### src/rtl/spi_slave_rx_with_modes.sv
// SPI receive stage: oversamples sclk/mosi/cs in the clk domain, supports all four {cpol,cpha}
// modes, deserialises MSB-first words onto a valid/ready output and flags overrun/framing errors.
module spi_slave_rx_with_modes #(
    parameter int DATA_W      = 8,
    parameter int SYNC_STAGES = 2
) (
    input  logic              clk,
    input  logic              rst_n,
    input  logic [1:0]        mode,
    input  logic              sclk,
    input  logic              mosi,
    input  logic              cs,
    output logic [DATA_W-1:0] dout,
    output logic              dout_valid,
    input  logic              dout_ready,
    output logic              busy,
    output logic              overrun,
    output logic              frame_err
);
    localparam int CW = (DATA_W > 2) ? $clog2(DATA_W) : 1;

    typedef enum logic {IDLE, ACTIVE} state_t;

    state_t                  state, state_nxt;
    logic [SYNC_STAGES-1:0]  sclk_sync, mosi_sync, cs_sync;
    logic [DATA_W-2:0]       shreg;
    logic [DATA_W-1:0]       word;
    logic [CW-1:0]           count;
    logic [1:0]              latched_mode;
    logic                    s_cur, s_prev, c_cur, c_prev, mosi_s;
    logic                    rise, fall, cs_fall, cs_rise, samp_edge, last_bit, complete;

    // Idle-safe reset values so the release of reset never looks like an edge.
    always_ff @(posedge clk or negedge rst_n) begin
        if (!rst_n) begin
            sclk_sync <= '0;
            mosi_sync <= '0;
            cs_sync   <= '1;
        end else begin
            sclk_sync <= {sclk_sync[SYNC_STAGES-2:0], sclk};
            mosi_sync <= {mosi_sync[SYNC_STAGES-2:0], mosi};
            cs_sync   <= {cs_sync[SYNC_STAGES-2:0], cs};
        end
    end

    assign s_cur   = sclk_sync[SYNC_STAGES-2];
    assign s_prev  = sclk_sync[SYNC_STAGES-1];
    assign c_cur   = cs_sync[SYNC_STAGES-2];
    assign c_prev  = cs_sync[SYNC_STAGES-1];
    assign mosi_s  = mosi_sync[SYNC_STAGES-2];

    assign rise    = !s_prev &&  s_cur;
    assign fall    =  s_prev && !s_cur;
    assign cs_fall =  c_prev && !c_cur;
    assign cs_rise = !c_prev &&  c_cur;

    // Modes 0 and 3 sample on the rising edge, modes 1 and 2 on the falling edge.
    assign samp_edge = (state == ACTIVE) &&
                       ((latched_mode[1] == latched_mode[0]) ? rise : fall);
    assign last_bit  = (count == CW'(DATA_W-1));
    assign complete  = samp_edge && last_bit;
    assign word      = {shreg, mosi_s};

    always_ff @(posedge clk or negedge rst_n) begin
        if (!rst_n) state <= IDLE;
        else        state <= state_nxt;
    end

    always_comb begin
        state_nxt = state;
        case (state)
            IDLE:    if (cs_fall) state_nxt = ACTIVE;
            ACTIVE:  if (cs_rise) state_nxt = IDLE;
            default: state_nxt = IDLE;
        endcase
    end

    assign busy = (state == ACTIVE);

    always_ff @(posedge clk or negedge rst_n) begin
        if (!rst_n) begin
            shreg        <= '0;
            count        <= '0;
            latched_mode <= 2'b00;
            dout         <= '0;
            dout_valid   <= 1'b0;
            overrun      <= 1'b0;
            frame_err    <= 1'b0;
        end else begin
            overrun   <= 1'b0;
            frame_err <= 1'b0;
            if (dout_valid && dout_ready) dout_valid <= 1'b0;

            if (state == IDLE) begin
                if (cs_fall) begin
                    latched_mode <= mode;
                    shreg        <= '0;
                    count        <= '0;
                end
            end else begin
                // A completing edge wins over a simultaneous cs release.
                if (complete) begin
                    if (!dout_valid || dout_ready) begin
                        dout       <= word;
                        dout_valid <= 1'b1;
                    end else begin
                        overrun <= 1'b1;
                    end
                    count <= '0;
                end else if (cs_rise) begin
                    if (count != '0) frame_err <= 1'b1;
                    count <= '0;
                end else if (samp_edge) begin
                    shreg <= word[DATA_W-2:0];
                    count <= count + 1'b1;
                end
            end
        end
    end
endmodule

### config.mk
export PLATFORM = ihp-sg13g2
export DESIGN_NAME = spi_slave_rx_with_modes
export DESIGN_NICKNAME = d
export VERILOG_FILES = /design/src/rtl/spi_slave_rx_with_modes.sv
export SDC_FILE = /design/constraint.sdc
export NUM_CORES = 1
export LEC_CHECK = 0
export ABC_AREA = 1
export CAP_MARGIN = 10
export CORE_UTILIZATION = 60
export CTS_CLUSTER_DIAMETER = 80
export DETAILED_ROUTE_END_ITERATION = 10
export DONT_BUFFER_PORTS = 1
export PLACE_DENSITY = 0.91
export SETUP_SLACK_MARGIN = 0.02
export SKIP_LAST_GASP = 1
export SLEW_MARGIN = 20
export SYNTH_ARGS = -nofsm -noshare
export SYNTH_HDL_FRONTEND = slang
export SYNTH_SLANG_ARGS = --single-unit
export TNS_END_PERCENT = 30
### constraint.sdc
create_clock -name clk -period 2.2 [get_ports clk]
set_clock_uncertainty 0.1 [all_clocks]
set_input_delay 0.44 -clock clk [delete_from_list [all_inputs] [get_ports clk]]
set_output_delay 0.44 -clock clk [all_outputs]
set_load 0.1 [all_outputs]
### ihp-sg13g2_excerpts/config.mk
# From ihp-sg13g2/config.mk (excerpt)
# A value set with ?= is a default, which the design's own settings replace.
export DONT_USE_CELLS += \
sg13g2_lgcp_1 \
sg13g2_sighold \
sg13g2_slgcp_1 \
sg13g2_dfrbp_2
export IO_PLACER_V ?= Metal2
export IO_PLACER_H ?= Metal3
export MIN_ROUTING_LAYER    ?= Metal2
export MAX_ROUTING_LAYER    ?= Metal5
### ihp-sg13g2_excerpts/tech.lef
# From ihp-sg13g2/lef/sg13g2_tech.lef (excerpt)
LAYER Metal1
  TYPE ROUTING ;
  DIRECTION HORIZONTAL ;
  PITCH 0.42 ;
  WIDTH 0.16 ;
END Metal1
LAYER Metal2
  TYPE ROUTING ;
  DIRECTION VERTICAL ;
  PITCH 0.48 ;
  WIDTH 0.20 ;
END Metal2
LAYER Metal3
  TYPE ROUTING ;
  DIRECTION HORIZONTAL ;
  PITCH 0.42 ;
  WIDTH 0.20 ;
END Metal3
LAYER Metal4
  TYPE ROUTING ;
  DIRECTION VERTICAL ;
  PITCH 0.48 ;
  WIDTH 0.20 ;
END Metal4
LAYER Metal5
  TYPE ROUTING ;
  DIRECTION HORIZONTAL ;
  PITCH 0.42 ;
  WIDTH 0.20 ;
END Metal5
# From ihp-sg13g2/lef/sg13g2_stdcell.lef (excerpt)
SITE CoreSite
  CLASS CORE ;
  SIZE 0.48 BY 3.78 ;
END CoreSite
### ihp-sg13g2_excerpts/setRC.tcl
# From ihp-sg13g2/setRC.tcl (excerpt)
# Resistance in kohm and capacitance in pF, per um of wire. Final timing uses extracted values instead.
set_layer_rc -layer Metal2 -resistance 2.53519E-03 -capacitance 1.69121E-04
set_layer_rc -layer Metal3 -resistance 1.54329E-03 -capacitance 1.82832E-04
set_layer_rc -layer Metal4 -resistance 6.31424E-04 -capacitance 1.66454E-04
set_layer_rc -layer Metal5 -resistance 6.84051E-04 -capacitance 8.57431E-05
set_wire_rc -signal -resistance 2.07259E-03 -capacitance 1.73072E-04
set_wire_rc -clock -resistance 2.48603E-03 -capacitance 1.44812E-04
### ihp-sg13g2_excerpts/cells.lib
/* Excerpt of the cell library that the flow read, with its values unchanged. It holds, for a
   selection of cell families, the type with the most instances after synthesis of run 1. Some cells
   of the worst setup path after synthesis of run 1 are included. Delay tables are given for some
   arcs of that path. The other tables are samples, cut to their first index points. Everything else
   is left out. */
/* ihp-sg13g2/lib/sg13g2_stdcell_typ_1p20V_25C.lib */
library (sg13g2_stdcell_typ_1p20V_25C) {
  delay_model : table_lookup;
  capacitive_load_unit (1,pf);
  leakage_power_unit : "1pW";
  time_unit : "1ns";
  voltage_unit : "1V";
  input_threshold_pct_fall : 50;
  input_threshold_pct_rise : 50;
  nom_temperature : 25;
  nom_voltage : 1.2;
  output_threshold_pct_fall : 50;
  output_threshold_pct_rise : 50;
  slew_lower_threshold_pct_fall : 20;
  slew_lower_threshold_pct_rise : 20;
  slew_upper_threshold_pct_fall : 80;
  slew_upper_threshold_pct_rise : 80;
  operating_conditions (sg13g2_stdcell_typ_1p20V_25C) {
    process : 1;
    temperature : 25;
    voltage : 1.2;
  }
  power_lut_template (POWER_7x7ds1) {
    variable_1 : input_transition_time;
    variable_2 : total_output_net_capacitance;
  }
  lu_table_template (TIMING_DELAY_7x7ds1) {
    variable_1 : input_net_transition;
    variable_2 : total_output_net_capacitance;
  }
  power_lut_template (passive_POWER_7x1ds1) {
    variable_1 : input_transition_time;
  }
  cell (sg13g2_dfrbpq_1) {
    area : 48.9888;
    cell_leakage_power : 510.516;
    pin (Q) {
      direction : "output";
      function : "IQ";
      max_capacitance : 0.3;
    }
    pin (CLK) {
      direction : "input";
      capacitance : 0.00276968;
      rise_capacitance : 0.00296935;
      fall_capacitance : 0.00253673;
      internal_power () {
        rise_power (passive_POWER_7x1ds1) {
          index_1 ("0.0186, 0.0966");
          values ( \
            "0.0110468, 0.0106605" \
          );
        }
      }
    }
    pin (D) {
      direction : "input";
      capacitance : 0.00141962;
      rise_capacitance : 0.00140953;
      fall_capacitance : 0.00142972;
    }
    pin (RESET_B) {
      direction : "input";
      capacitance : 0.00508666;
      rise_capacitance : 0.00509659;
      fall_capacitance : 0.00507838;
    }
    ff (IQ,IQN) {
      clear : "RESET_B'";
      clocked_on : "CLK";
      next_state : "D";
    }
  }
  cell (sg13g2_inv_1) {
    area : 5.4432;
    cell_leakage_power : 63.0032;
    pin (Y) {
      direction : "output";
      function : "!(A)";
      max_capacitance : 0.3;
    }
    pin (A) {
      direction : "input";
      capacitance : 0.00286745;
      rise_capacitance : 0.0029192;
      fall_capacitance : 0.00281571;
    }
  }
  cell (sg13g2_nand2_1) {
    area : 7.2576;
    cell_leakage_power : 81.2456;
    pin (Y) {
      direction : "output";
      function : "!(A*B)";
      max_capacitance : 0.3;
      timing () {
        related_pin : "A";
        timing_sense : negative_unate;
        timing_type : combinational;
        cell_rise (TIMING_DELAY_7x7ds1) {
          index_1 ("0.0186, 0.0966, 0.174, 0.3294, 0.6408, 1.263, 2.5074");
          index_2 ("0.001, 0.0234, 0.039, 0.0648, 0.108, 0.18, 0.3");
          values ( \
            "0.022718, 0.0868603, 0.130096, 0.20142, 0.320847, 0.520133, 0.85146", \
            "0.0437056, 0.129513, 0.174291, 0.246105, 0.365471, 0.565524, 0.89649", \
            "0.0541793, 0.163308, 0.213434, 0.287968, 0.407899, 0.606988, 0.938816", \
            "0.0673349, 0.215685, 0.278617, 0.36541, 0.493274, 0.695091, 1.0268", \
            "0.0822709, 0.29173, 0.37664, 0.49014, 0.644312, 0.865312, 1.20561", \
            "0.0964593, 0.388683, 0.511224, 0.665425, 0.871485, 1.1448, 1.53076", \
            "0.10454, 0.507495, 0.681373, 0.905076, 1.19194, 1.56387, 2.05647" \
          );
        }
      }
      internal_power () {
        related_pin : "B";
        rise_power (POWER_7x7ds1) {
          index_1 ("0.0186, 0.0966, 0.174");
          index_2 ("0.001, 0.0234, 0.039");
          values ( \
            "0.00191815, 0.00206323, 0.00203896", \
            "0.00176814, 0.00192937, 0.00193448", \
            "0.00188254, 0.00186873, 0.00190522" \
          );
        }
      }
    }
    pin (A) {
      direction : "input";
      capacitance : 0.00288593;
      rise_capacitance : 0.00292764;
      fall_capacitance : 0.00284422;
    }
    pin (B) {
      direction : "input";
      capacitance : 0.00297812;
      rise_capacitance : 0.00309603;
      fall_capacitance : 0.0028602;
    }
  }
  cell (sg13g2_nor2_2) {
    area : 10.8864;
    pin (Y) {
      direction : "output";
      function : "!(A+B)";
      max_capacitance : 0.3;
      timing () {
        related_pin : "B";
        timing_sense : negative_unate;
        timing_type : combinational;
        cell_rise (TIMING_DELAY_7x7ds1) {
          index_1 ("0.0186, 0.0966, 0.174, 0.3294, 0.6408, 1.263, 2.5074");
          index_2 ("0.001, 0.0234, 0.039, 0.0648, 0.108, 0.18, 0.3");
          values ( \
            "0.0310609, 0.0993172, 0.144975, 0.219761, 0.344584, 0.552478, 0.899323", \
            "0.0515849, 0.133242, 0.179925, 0.255235, 0.380412, 0.588677, 0.935714", \
            "0.062146, 0.161613, 0.212425, 0.289809, 0.415365, 0.623506, 0.970105", \
            "0.0767924, 0.204997, 0.266687, 0.354271, 0.486423, 0.696637, 1.04305", \
            "0.0960221, 0.26652, 0.346924, 0.456857, 0.612191, 0.839146, 1.19266", \
            "0.121341, 0.34647, 0.454533, 0.599503, 0.797765, 1.07213, 1.46405", \
            "0.153764, 0.45101, 0.594452, 0.790402, 1.05603, 1.41106, 1.90204" \
          );
        }
      }
    }
    pin (A) {
      direction : "input";
      capacitance : 0.00580332;
      rise_capacitance : 0.0057576;
      fall_capacitance : 0.00584904;
    }
    pin (B) {
      direction : "input";
      capacitance : 0.00560432;
      rise_capacitance : 0.00575112;
      fall_capacitance : 0.00545751;
    }
  }
}
---- Use of the excerpt's cells after synthesis of run 1 ----
instances and area
  cell type         count  area of all instances (sq um)
  nand2_1           49     355.6
  dfrbpq_1          29     1420.7
  inv_1             11     59.9
  nor2_2            1      10.9
  other types (20)  47     504.4
  total             137    2351.5

---- Cell delays on the worst setup path before layout of run 1 ----
Ideal clock, no wire load.
start of the path
  path kind ............................... reg-to-reg
  clock arrival at the launching flip-flop .. 0.0000 ns
arc by arc
  cell type  pins      edge in and out  input slew (ns)  fanout  load (pF)  arc delay (ns)  output arrival (ns)
  dfrbpq_1   CLK -> Q  rise -> rise     0.0000           3       0.1118     0.4578          0.4578
  buf_8      A -> X    rise -> rise     0.4576           10      0.0296     0.1870          0.6447
  nand3_1    C -> Y    rise -> fall     0.0469           3       0.0111     0.1286          0.7733
  nor2_2     B -> Y    fall -> rise     0.1158           10      0.0319     0.1664          0.9397
  nand2_2    A -> Y    rise -> fall     0.1562           8       0.0228     0.1242          1.0639
  nand2_1    A -> Y    fall -> rise     0.0990           1       0.0029     0.0515          1.1153
  nand2_1    A -> Y    rise -> fall     0.0746           1       0.0014     0.0486          1.1639
end of the path
  arrival ................................. 1.1639 ns
  required time ........................... 1.9779 ns
  setup slack ............................. 0.8139 ns

==> run_results.csv, run 1 <==
group,metric,value,unit
drt,ant_nets,0,
timing,hold_violations,0,
timing,rsz0062_at_grt,"false",
synthesis,synth-compound-area-share,1.16,%
floorplan,fp.dieW,97.6,µm
layout,final_nets,158,
synthesis,synth_comb_area_leader,"simple AND/OR/NAND/NOR gates",
drt,wl_metal2,2100,µm
grt,track_usage,5.84,%
pwr,p_leak,0.0937,µW
clocking,cts_tree,"built",
placement,io_buffers,0,
layout,drive_gt1_share,11.3,%
clocking,clock_latency,0.22,ns
floorplan,die_h,97.6,µm
synthesis,yosysWarnings,1,
clocking,cts_buffer_depth,2,
timing,fin_crit,1.44,ns
critical_path,crit_path_max_fanout,8,
floorplan,initial_utilization,62.8,%
grt,grt_max_degree,30,
synthesis,synth_flop_cell,"dfrbpq_1",
grt,overflow,0,
critical_path,required,2.21,ns
grt,grt_pass1_wl,5830,µm
placement,placed_cells,139,
critical_path,startpoint_type,"flop",
drt,vias_per_cell,5.91,
clocking,cts.repair.resized,0,
grt,grt_pass1_vias,904,
grt,antenna_found_initial,0,
timing,drv_fanout,0,
outcome,status,"finished clean",
synthesis,netlist_instances,137,
synthesis,yosys-top-cells-area,"dfrbpq_1 60%, nand2_1 15%, nand3_1 6.6%, inv_1 2.5%, nand2_2 1.9%",
worst_hold_path,min_path_type,"reg -> reg",
clocking,cts_setup_buffers,0,
synthesis,synth_area,2350,µm²
timing,fmax,693,MHz
synthesis,post-synth-top-area-fraction,60.4,%
clocking,cts_htree_levels,3,
critical_path,critPathKind,"reg -> reg",
synthesis,synth-seq-cells,29,
timing,final.period_utilization,65.6,%
timing,max_slew_margin,82.3,%
timing,fin_setup_tns,0,ns
timing,worst_pin_slew,0.444,ns
synthesis,synthesis.nets,145,
drt,drt-initial-drc-count,55,
placement,place_congestion,0.454,
placement,dpl.hpwl,2650,µm
clocking,cts.sinks,29,
clocking,cts_root_buffer,"buf_2",
synthesis,syn_area_per_cell,17.2,µm²
layout,syn_to_final_growth,4.01,%
synthesis,post_synth_xor_area_fraction,2.47,%
synthesis,yosys.area_share.simple,30.1,%
floorplan,io_pins,20,
critical_path,crit_arrival,1.45,ns
timing,setup_viol,0,
critical_path,crit_path_end_kind,"flop",
pwr,peakVddDrop,2900,µV
floorplan,taps,0,
timing,drv_slew,0,
drt,drc,0,
flow_run,drv_cap,0,
synthesis,synthMuxAreaShare,1.62,%
clocking,cts-buffers-inserted,9,
floorplan,die-area,9530,µm²
floorplan,core,3740,µm²
floorplan,rows,16,
synthesis,yosysTopAreaCell,"dfrbpq_1",
drt,wl_metal4,42,µm
drt,drt-pass1-iter-count,4,
drt,metal3_length,1380,µm
placement,placed_cell_area,2350,µm²
layout,fin_cells,151,
layout,n_antenna_cell,0,
layout,fin_area,2450,µm²
drt,detail_route.wl_per_cell,23.4,µm
drt,drt_wl_total,3530,µm
layout,utilization,65.3,%
clocking,postCtsHoldBufs,0,
layout,n_fill_cell,170,
clocking,clk_pin_slew,0.05,ns
synthesis,synth_cell_types,24,
pwr,p_per_area,464,nW/µm²
drt,vias,893,
synthesis,synth-seq-area-share,60.4,%
synthesized netlist by cell type, types with 2 or more instances:
master / number
nand2_1: 49
dfrbpq_1: 29
nand3_1: 17
inv_1: 11
nand2_2: 4
nand2b_1: 4
nand4_1: 2
nor3_1: 2
o21ai_1: 2
xnor2_1: 2
xor2_1: 2
worst max-delay path, stage by stage (launching register included):
cell and delay (ns):
dfrbpq_1 0.22, buf_1 0.37, inv_1 0.20, a21oi_1 0.13, nor2b_2 0.10, nand2_2 0.09, nand2_1 0.08, nand2_1 0.04
report_power, final:
part | internal [µW] | total [µW] | switching [µW]
registers | 778 | 815 | 36.8
logic | 48.1 | 120 | 71.5
clock network | 84.1 | 202 | 117
cells by family (layout without fill, tap and decap cells):
logic type | after synthesis | in the layout
xor+xnor | 4 | 4
mux | 2 | 2
buf+inv | 14 | 28
simple gates | 85 | 85
flops | 29 | 29
compound gates | 3 | 3
layer usage:
metal | vias up | part of all wire, % | track usage (%)
Metal2 | 398 | 60 | 15.9
Metal3 | 10 | 39 | 8.47
Metal1 | 485 | - | -
Metal4 | 0 | 1.2 | 0
Metal5 | - | 0 | 0
final timing paths:
kind | from | end | slack, ns | cells past startpoint
worst max-delay path | busy$_DFF_PN0_ | shreg[5]$_DFFE_PN0P_ | 0.76 | 7
worst min-delay path | sclk_sync[0]$_DFF_PN0_ | sclk_sync[1]$_DFF_PN0_ | 0.13 | 0
worst max register to register | busy$_DFF_PN0_ | shreg[5]$_DFFE_PN0P_ | 0.76 | 7
worst min register to register | sclk_sync[0]$_DFF_PN0_ | sclk_sync[1]$_DFF_PN0_ | 0.13 | 0
max in group asynchronous | rst_n | overrun$_DFF_PN0_ | 1.76 | 0
min in group asynchronous | rst_n | mosi_sync[0]$_DFF_PN0_ | 0.21 | 0
cells in the final DEF, fill, tap and decap left out, types with 2 or more instances in the layout:
cell	Yosys	layout
nand4_1	2	2
buf_2	1	9
nand2_1	49	49
o21ai_1	2	2
xor2_1	2	2
buf_1	1	5
dfrbpq_1	29	29
nand2b_1	4	4
nand3_1	17	17
nand2_2	4	4
xnor2_1	2	2
nor3_1	2	2
inv_1	11	14
area by class of cell:
type                       instances  area, µm²  area share [%]
sequential                        29       1420            58.1
multi-input combinational         94        831            34.0
inverter                          11       59.9            2.45
timing repair buffer               5       36.3            1.48
clock inverter                     3       16.3           0.668
clock buffer                       9       81.6            3.34
state kept, by name, indices dropped and copies added (netlist names):
| name | count |
|---|---|
| busy | 1 |
| cs_sync | 2 |
| overrun | 1 |
| mosi_sync | 1 |
| shreg | 7 |
| dout_valid | 1 |
| frame_err | 1 |
| count | 3 |
| sclk_sync | 2 |
| dout | 8 |
| latched_mode | 2 |
metrics by stage:
step / hold WS, ns / setup slack [ns] / total power (µW)
after floorplan: 0.103 / 0.814 / 917
after global placement: 0.112 / 0.891 / 933
after detailed placement: 0.117 / 0.805 / 942
after CTS: 0.133 / 0.775 / 1140
after global routing: 0.0988 / 0.670 / 1180
final: 0.134 / 0.758 / 1140
Power figures use the tool's default switching activity.
==> run 2: changes to the inputs <==
--- a/config.mk
+++ b/config.mk
@@ -5,13 +5,13 @@
 export SDC_FILE = /design/constraint.sdc
 export NUM_CORES = 1
 export LEC_CHECK = 0
-export ABC_AREA = 1
+export ABC_AREA = 0
 export CAP_MARGIN = 10
-export CORE_UTILIZATION = 60
+export CORE_UTILIZATION = 54
 export CTS_CLUSTER_DIAMETER = 80
 export DETAILED_ROUTE_END_ITERATION = 10
 export DONT_BUFFER_PORTS = 1
-export PLACE_DENSITY = 0.91
+export PLACE_DENSITY = 0.87
 export SETUP_SLACK_MARGIN = 0.02
 export SKIP_LAST_GASP = 1
 export SLEW_MARGIN = 20
==> constraint.sdc (replaced) <==
create_clock -name clk -period 1.3 [get_ports clk]
set_clock_uncertainty 0.1 [all_clocks]
set_input_delay 0.26 -clock clk [delete_from_list [all_inputs] [get_ports clk]]
set_output_delay 0.26 -clock clk [all_outputs]
set_load 0.1 [all_outputs]
==> run 2 against run 1 <==
Against the previous run:
- die area increased by 5.3%
- via count decreased by 2.0%
- combinational power increased by 47%
- critical path depth decreased by 2
- design area increased by 5.5%
- non-clock buffer count increased by 14
- clock-buffer cell count increased by 4
- synthesized cell count decreased by 20%
- power increased by 68%
- highest routed layer unchanged
==> run_results.csv, run 2 <==
group,metric,value,unit
drt,vias,875,
synthesis,yosysWarnings,1,
critical_path,required,1.28,ns
floorplan,rows,16,
floorplan,die-area,10000,µm²
timing,max_slew_margin,82.0,%
placement,io_buffers,0,
grt,overflow,0,
synthesis,yosysMostFrequentCell,"dfrbpq_1",
clocking,cts_htree_levels,3,
placement,placed_cell_area,2330,µm²
clocking,clock_latency,0.22,ns
grt,grt_pass1_vias,857,
clocking,cts-buffers-inserted,9,
critical_path,critical_path.cell_chain,"xor2_1 -> mux2_2 -> buf_1 -> or3_1 -> o21ai_1",
clocking,cts_buffer_depth,2,
layout,final_nets,144,
floorplan,taps,0,
layout,fin_cells,141,
placement,dp_slack,0.0237,ns
grt,track_usage,5.27,%
synthesis,synth-seq-area-share,62.0,%
layout,most-common-layout-cells,"28 x dfrbpq_1, 16 x buf_2, 12 x mux2_1",
critical_path,critPathKind,"reg -> reg",
layout,drive_gt1_share,14.2,%
drt,ant_nets,0,
synthesis,yosys-top-cells-area,"dfrbpq_1 62%, mux2_1 10%, o21ai_1 4.0%, or3_1 3.9%, nand2_1 3.2%",
clocking,cts_tree,"built",
synthesis,synth_cell_types,21,
synthesis,yosysTopAreaCell,"dfrbpq_1",
critical_path,crit_arrival,1.16,ns
timing,fin_setup_tns,0,ns
clocking,clk_pin_slew,0.06,ns
drt,drc,0,
drt,drt_wl_total,3420,µm
flow_run,drv_cap,0,
placement,place_congestion,0.460,
grt,grt_max_degree,30,
timing,fin_crit,1.18,ns
floorplan,initial_utilization,58.5,%
pwr,p_per_area,738,nW/µm²
grt,antenna_found_initial,0,
layout,final_common_cell,"dfrbpq_1",
layout,fin_area,2580,µm²
layout,largest_reg_flops,8,
pwr,p_leak,0.0988,µW
grt,grt_pass1_wl,5540,µm
critical_path,cp_top_family,"multiplexers",
drt,drt-pass1-iter-count,4,
critical_path,path_buf_inv,1,
critical_path,crit_path_max_fanout,6,
clocking,cts.sinks,29,
timing,fmax,845,MHz
timing,timing.final.ws_setup,0.117,ns
synthesis,synthTopCellsByCount,"29 x dfrbpq_1, 13 x mux2_1, 10 x nand2_1, 10 x o21ai_1, 8 x inv_1",
layout,reg.largest.list,"dout x8, shreg x7, count x3",
timing,final.period_utilization,91.0,%
critical_path,cp_slowest_stage_delay,0.23,ns
layout,top_register,"dout",
pwr,peakVddDrop,4910,µV
synthesis,syn_area_per_cell,20.8,µm²
synthesis,synth-seq-cells,29,
drt,drt-initial-drc-count,119,
critical_path,startpoint_type,"flop",
floorplan,fp.dieW,100,µm
critical_path,crit_path_end_kind,"flop",
timing,rsz0062_at_grt,"false",
critical_path,cp_slowest_cell,"mux2_2",
layout,n_antenna_cell,0,
timing,drv_fanout,0,
timing,hold_violations,0,
floorplan,io_pins,20,
drt,vias_per_cell,6.21,
synthesis,post-synth-top-area-fraction,62.0,%
timing,setup_viol,0,
placement,dpl.hpwl,2480,µm
drt,detail_route.wl_per_cell,24.3,µm
layout,utilization,65.8,%
synthesis,synth_flop_cell,"dfrbpq_1",
placement,placed_cells,116,
worst_hold_path,min_path_type,"in -> async",
floorplan,die_h,100,µm
clocking,cts_root_buffer,"buf_2",
layout,syn_to_final_growth,12.6,%
synthesis,synthesis.nets,118,
timing,drv_slew,0,
outcome,status,"finished clean",
timing,worst_pin_slew,0.452,ns
synthesis,synth_area,2290,µm²
floorplan,core,3920,µm²
synthesis,netlist_instances,110,
layout,n_fill_cell,184,
## run 2: cell count changes after synthesis, sizes merged, moves of 7 or more
| cell | before | now |
|---|---|---|
| nand2 | 53 | 10 |
| nand3 | 17 | 1 |
| mux2 | 2 | 13 |
| o21ai | 2 | 10 |
| or3 | 0 | 7 |
## run 2: path summary, 6_finish.rpt
path                                             start  slack, ns                     endpoint  cells after the start
max                        latched_mode[0]$_DFFE_PN0P_       0.12         shreg[2]$_DFFE_PN0P_                      5
min                                              rst_n       0.03         count[2]$_DFFE_PN0P_                      0
max reg2reg                latched_mode[0]$_DFFE_PN0P_       0.12         shreg[2]$_DFFE_PN0P_                      5
min reg2reg                       cs_sync[0]$_DFF_PN1_       0.13         cs_sync[1]$_DFF_PN1_                      0
max in group asynchronous                        rst_n       0.64         count[0]$_DFFE_PN0P_                      1
min in group clk                               mode[0]       0.07  latched_mode[0]$_DFFE_PN0P_                      1
## run 2: where the power goes
part | internal, µW | switching [µW]
clock | 177 | 207
sequential | 1290 | 50.8
combinational | 87.8 | 87.8
total | 1560 | 346
## run 2: stage by stage
step / power, µW / hold WS [ns]
finish: 1900 / 0.0308
detailed placement: 1520 / 0.135
global placement: 1500 / 0.128
floorplan: 1490 / 0.118
global route: 1980 / 0.00130
CTS: 1900 / 0.0374
## run 2: routing by layer
metal	wire, µm	global-route usage, %
Metal3	1350	7.54
Metal5	0	0
Metal2	1940	14.2
Metal4	141	0.199
## run 2: cell families after synthesis
kind of cell	share of synthesized area, %
compound gates	6.81
buf+inv	3.88
mux	10.3
simple gates	16.4
flops	62.0
xor+xnor	0.633
## run 2: layout make-up
class / count / area, µm² / share of cell area [%]
Clock buffer: 13 / 111 / 4.29
Clock inverter: 3 / 16.3 / 0.633
Timing Repair Buffer: 19 / 203 / 7.88
Multi-Input combinational cell: 69 / 784 / 30.4
Inverter: 8 / 43.5 / 1.69
Sequential cell: 29 / 1420 / 55.1
## run 2: what timing repair did
item / CTS / global route
gates resized for setup: 0 / 1
hold endpoints to repair: 3 / 2
setup buffers: 1 / 4
pin swaps: 1 / 1
setup endpoints to repair: 3 / 6
hold buffers: 3 / 1
==> run 3: changes to the inputs <==
--- a/config.mk
+++ b/config.mk
@@ -5,7 +5,7 @@
 export SDC_FILE = /design/constraint.sdc
 export NUM_CORES = 1
 export LEC_CHECK = 0
-export ABC_AREA = 0
+export ABC_AREA = 1
 export CAP_MARGIN = 10
 export CORE_UTILIZATION = 54
 export CTS_CLUSTER_DIAMETER = 80
==> run 3 against run 2 <==
Against the previous run:
- worst setup slack lost 0.034 ns
- cell count up 21%
- power grew 4.6%
- clock power about the same
- sequential power is essentially flat
- core utilization is 3.0 points lower
- first-iteration DRC count grew 13%
- highest routed layer unchanged
- critical path type unchanged
==> run_results.csv, run 3 (synthesized netlist as in run 1, its figures left out) <==
group,metric,value,unit
layout,most-common-layout-cells,"49 x nand2_1, 28 x dfrbpq_1, 17 x nand3_1",
drt,vias_per_cell,6.12,
timing,setup_viol,0,
timing,holdWs,0.0188,ns
floorplan,fp.dieW,101,µm
pwr,pwr-share-seq,69.1,%
worst_hold_path,min_path_type,"in -> async",
drt,drt_wl_total,3780,µm
pwr,p_leak,0.112,µW
layout,final_common_cell,"nand2_1",
floorplan,core,4190,µm²
timing,worst_pin_slew,0.450,ns
placement,place_congestion,0.476,
clocking,clock_latency,0.24,ns
clocking,cts-buffers-inserted,9,
placement,dp_slack,0.0740,ns
placement,placed_cells,141,
grt,grt_pass1_vias,978,
floorplan,die_h,101,µm
drt,drc,0,
grt,grt_pass1_wl,5850,µm
timing,fmax,822,MHz
clocking,cts_buffer_depth,2,
clocking,cts.sinks,29,
layout,reg.largest.list,"dout x8, shreg x7, count x3",
layout,largest_reg_flops,8,
layout,top_register,"dout",
timing,timing.final.ws_setup,0.0831,ns
timing,fin_crit,1.22,ns
layout,syn_to_final_growth,12.0,%
pwr,internal_power,1590,µW
timing,final.period_utilization,93.6,%
placement,dpl.hpwl,2670,µm
critical_path,cp_slowest_stage_delay,0.21,ns
grt,overflow,0,
flow_run,drv_cap,0,
drt,drt-initial-drc-count,134,
drt,drt-pass1-iter-count,4,
critical_path,startpoint_type,"flop",
critical_path,crit_path_end_kind,"flop",
floorplan,initial_utilization,56.1,%
drt,ant_nets,0,
drt,vias,1041,
pwr,power.net_switching,405,µW
timing,rsz0062_at_grt,"true",
placement,io_buffers,0,
pwr,p_comb_share,11.6,%
layout,fin_cells,170,
outcome,status,"finished clean",
pwr,p_clk_share,19.3,%
clocking,cts_htree_levels,3,
layout,final_nets,173,
clocking,clk_pin_slew,0.06,ns
critical_path,cp_slowest_cell,"dfrbpq_1",
drt,detail_route.wl_per_cell,22.2,µm
floorplan,taps,0,
grt,track_usage,5.30,%
pwr,peakVddDrop,5190,µV
floorplan,io_pins,20,
critical_path,crit_arrival,1.23,ns
timing,fin_setup_tns,0,ns
layout,n_antenna_cell,0,
timing,hold_violations,0,
clocking,cts_tree,"built",
pwr,finalPower,1990,µW
timing,drv_fanout,0,
grt,grt_max_degree,30,
floorplan,die-area,10200,µm²
critical_path,crit_path_max_fanout,6,
floorplan,rows,17,
timing,max_slew_margin,82.0,%
layout,drive_gt1_share,13.5,%
grt,antenna_found_initial,0,
pwr,p_per_area,756,nW/µm²
timing,drv_slew,0,
pwr,switching_share,20.3,%
critical_path,critPathKind,"reg -> reg",
critical_path,critical_path.cell_chain,"xnor2_1 -> nand2_2 -> nand3_1 -> nor2_2 -> buf_1 -> nand3_1 -> nand2_1",
clocking,cts_root_buffer,"buf_2",
critical_path,required,1.32,ns
critical_path,cpMostUsedCell,"nand3_1",
==> run 3: changes by cell type in the layout (fill, tap and decap cells not counted), moves of 3 or more <==
cell	change
nand2_1	+39
nand3_1	+16
mux2_1	-11
o21ai_1	-8
or3_1	-7
buf_1	+5
nand2_2	+4
nor2b_1	-4
a21o_1	-3
buf_2	-3
inv_1	+3
==> run 3: path summary, 6_finish.rpt <==
| kind | from | endpoint | slack (ns) | depth (start not counted) |
|---|---|---|---|---|
| setup / recovery | latched_mode[1]$_DFFE_PN0P_ | dout[3]$_DFFE_PN0P_ | 0.08 | 7 |
| hold / removal | rst_n | mosi_sync[0]$_DFF_PN0_ | 0.02 | 0 |
| setup reg to reg | latched_mode[1]$_DFFE_PN0P_ | dout[3]$_DFFE_PN0P_ | 0.08 | 7 |
| hold reg to reg | sclk_sync[0]$_DFF_PN0_ | sclk_sync[1]$_DFF_PN0_ | 0.13 | 0 |
| max in group asynchronous | rst_n | dout[2]$_DFFE_PN0P_ | 0.61 | 1 |
| min in group clk | mode[0] | latched_mode[0]$_DFFE_PN0P_ | 0.05 | 1 |
==> run 3: stage by stage <==
stage	instance area (µm²)	utilization, %
floorplan	2350	-
global placement	2370	56.5
detailed placement	2370	56.5
CTS	2550	60.7
global route	2630	62.8
finish	2630	62.8
==> run 3: final cells by class <==
cell class / instances / area, µm²
fillers: 200 / 1560
flip-flops and latches: 29 / 1420
multi-input cells: 94 / 836
repair buffers: 20 / 189
clock buffers: 13 / 111
inverters: 11 / 59.9
clock inverters: 3 / 16.3
==> run 3: power groups by stage <==
| stage | clock network (µW) | logic, µW | registers [µW] |
|---|---|---|---|
| 5_1_grt | 437 | 256 | 1380 |
| 3_5_place_dp | 0 | 205 | 1390 |
| 4_1_cts | 392 | 212 | 1380 |
| 2_1_floorplan | 0 | 160 | 1390 |
| 3_3_place_gp | 0 | 190 | 1390 |
| 6_report | 384 | 231 | 1380 |
==> run 3: critical path: cells and delay by family, from the launching register on <==
kind                   cells  cell delay (ns)
XOR/XNOR                   1             0.11
buffers and inverters      1             0.15
flip-flops                 1             0.21
AND/OR/NAND/NOR            5             0.53
==> run 3: repair_timing <==
action | 4_1_cts | 5_1_grt
endpoints found under the hold margin | 3 | 3
hold buffers | 3 | 1
gates resized for setup | 0 | 1
endpoints found under the setup margin | 0 | 14
setup buffers | 0 | 9
==> run 3: layer usage <==
metal | up-vias | routed length, µm | track usage [%]
Metal1 | 517 | - | -
Metal2 | 476 | 1990 | 15.1
Metal3 | 48 | 1510 | 7.22
Metal4 | 0 | 275 | 0
Metal5 | - | 0 | 0
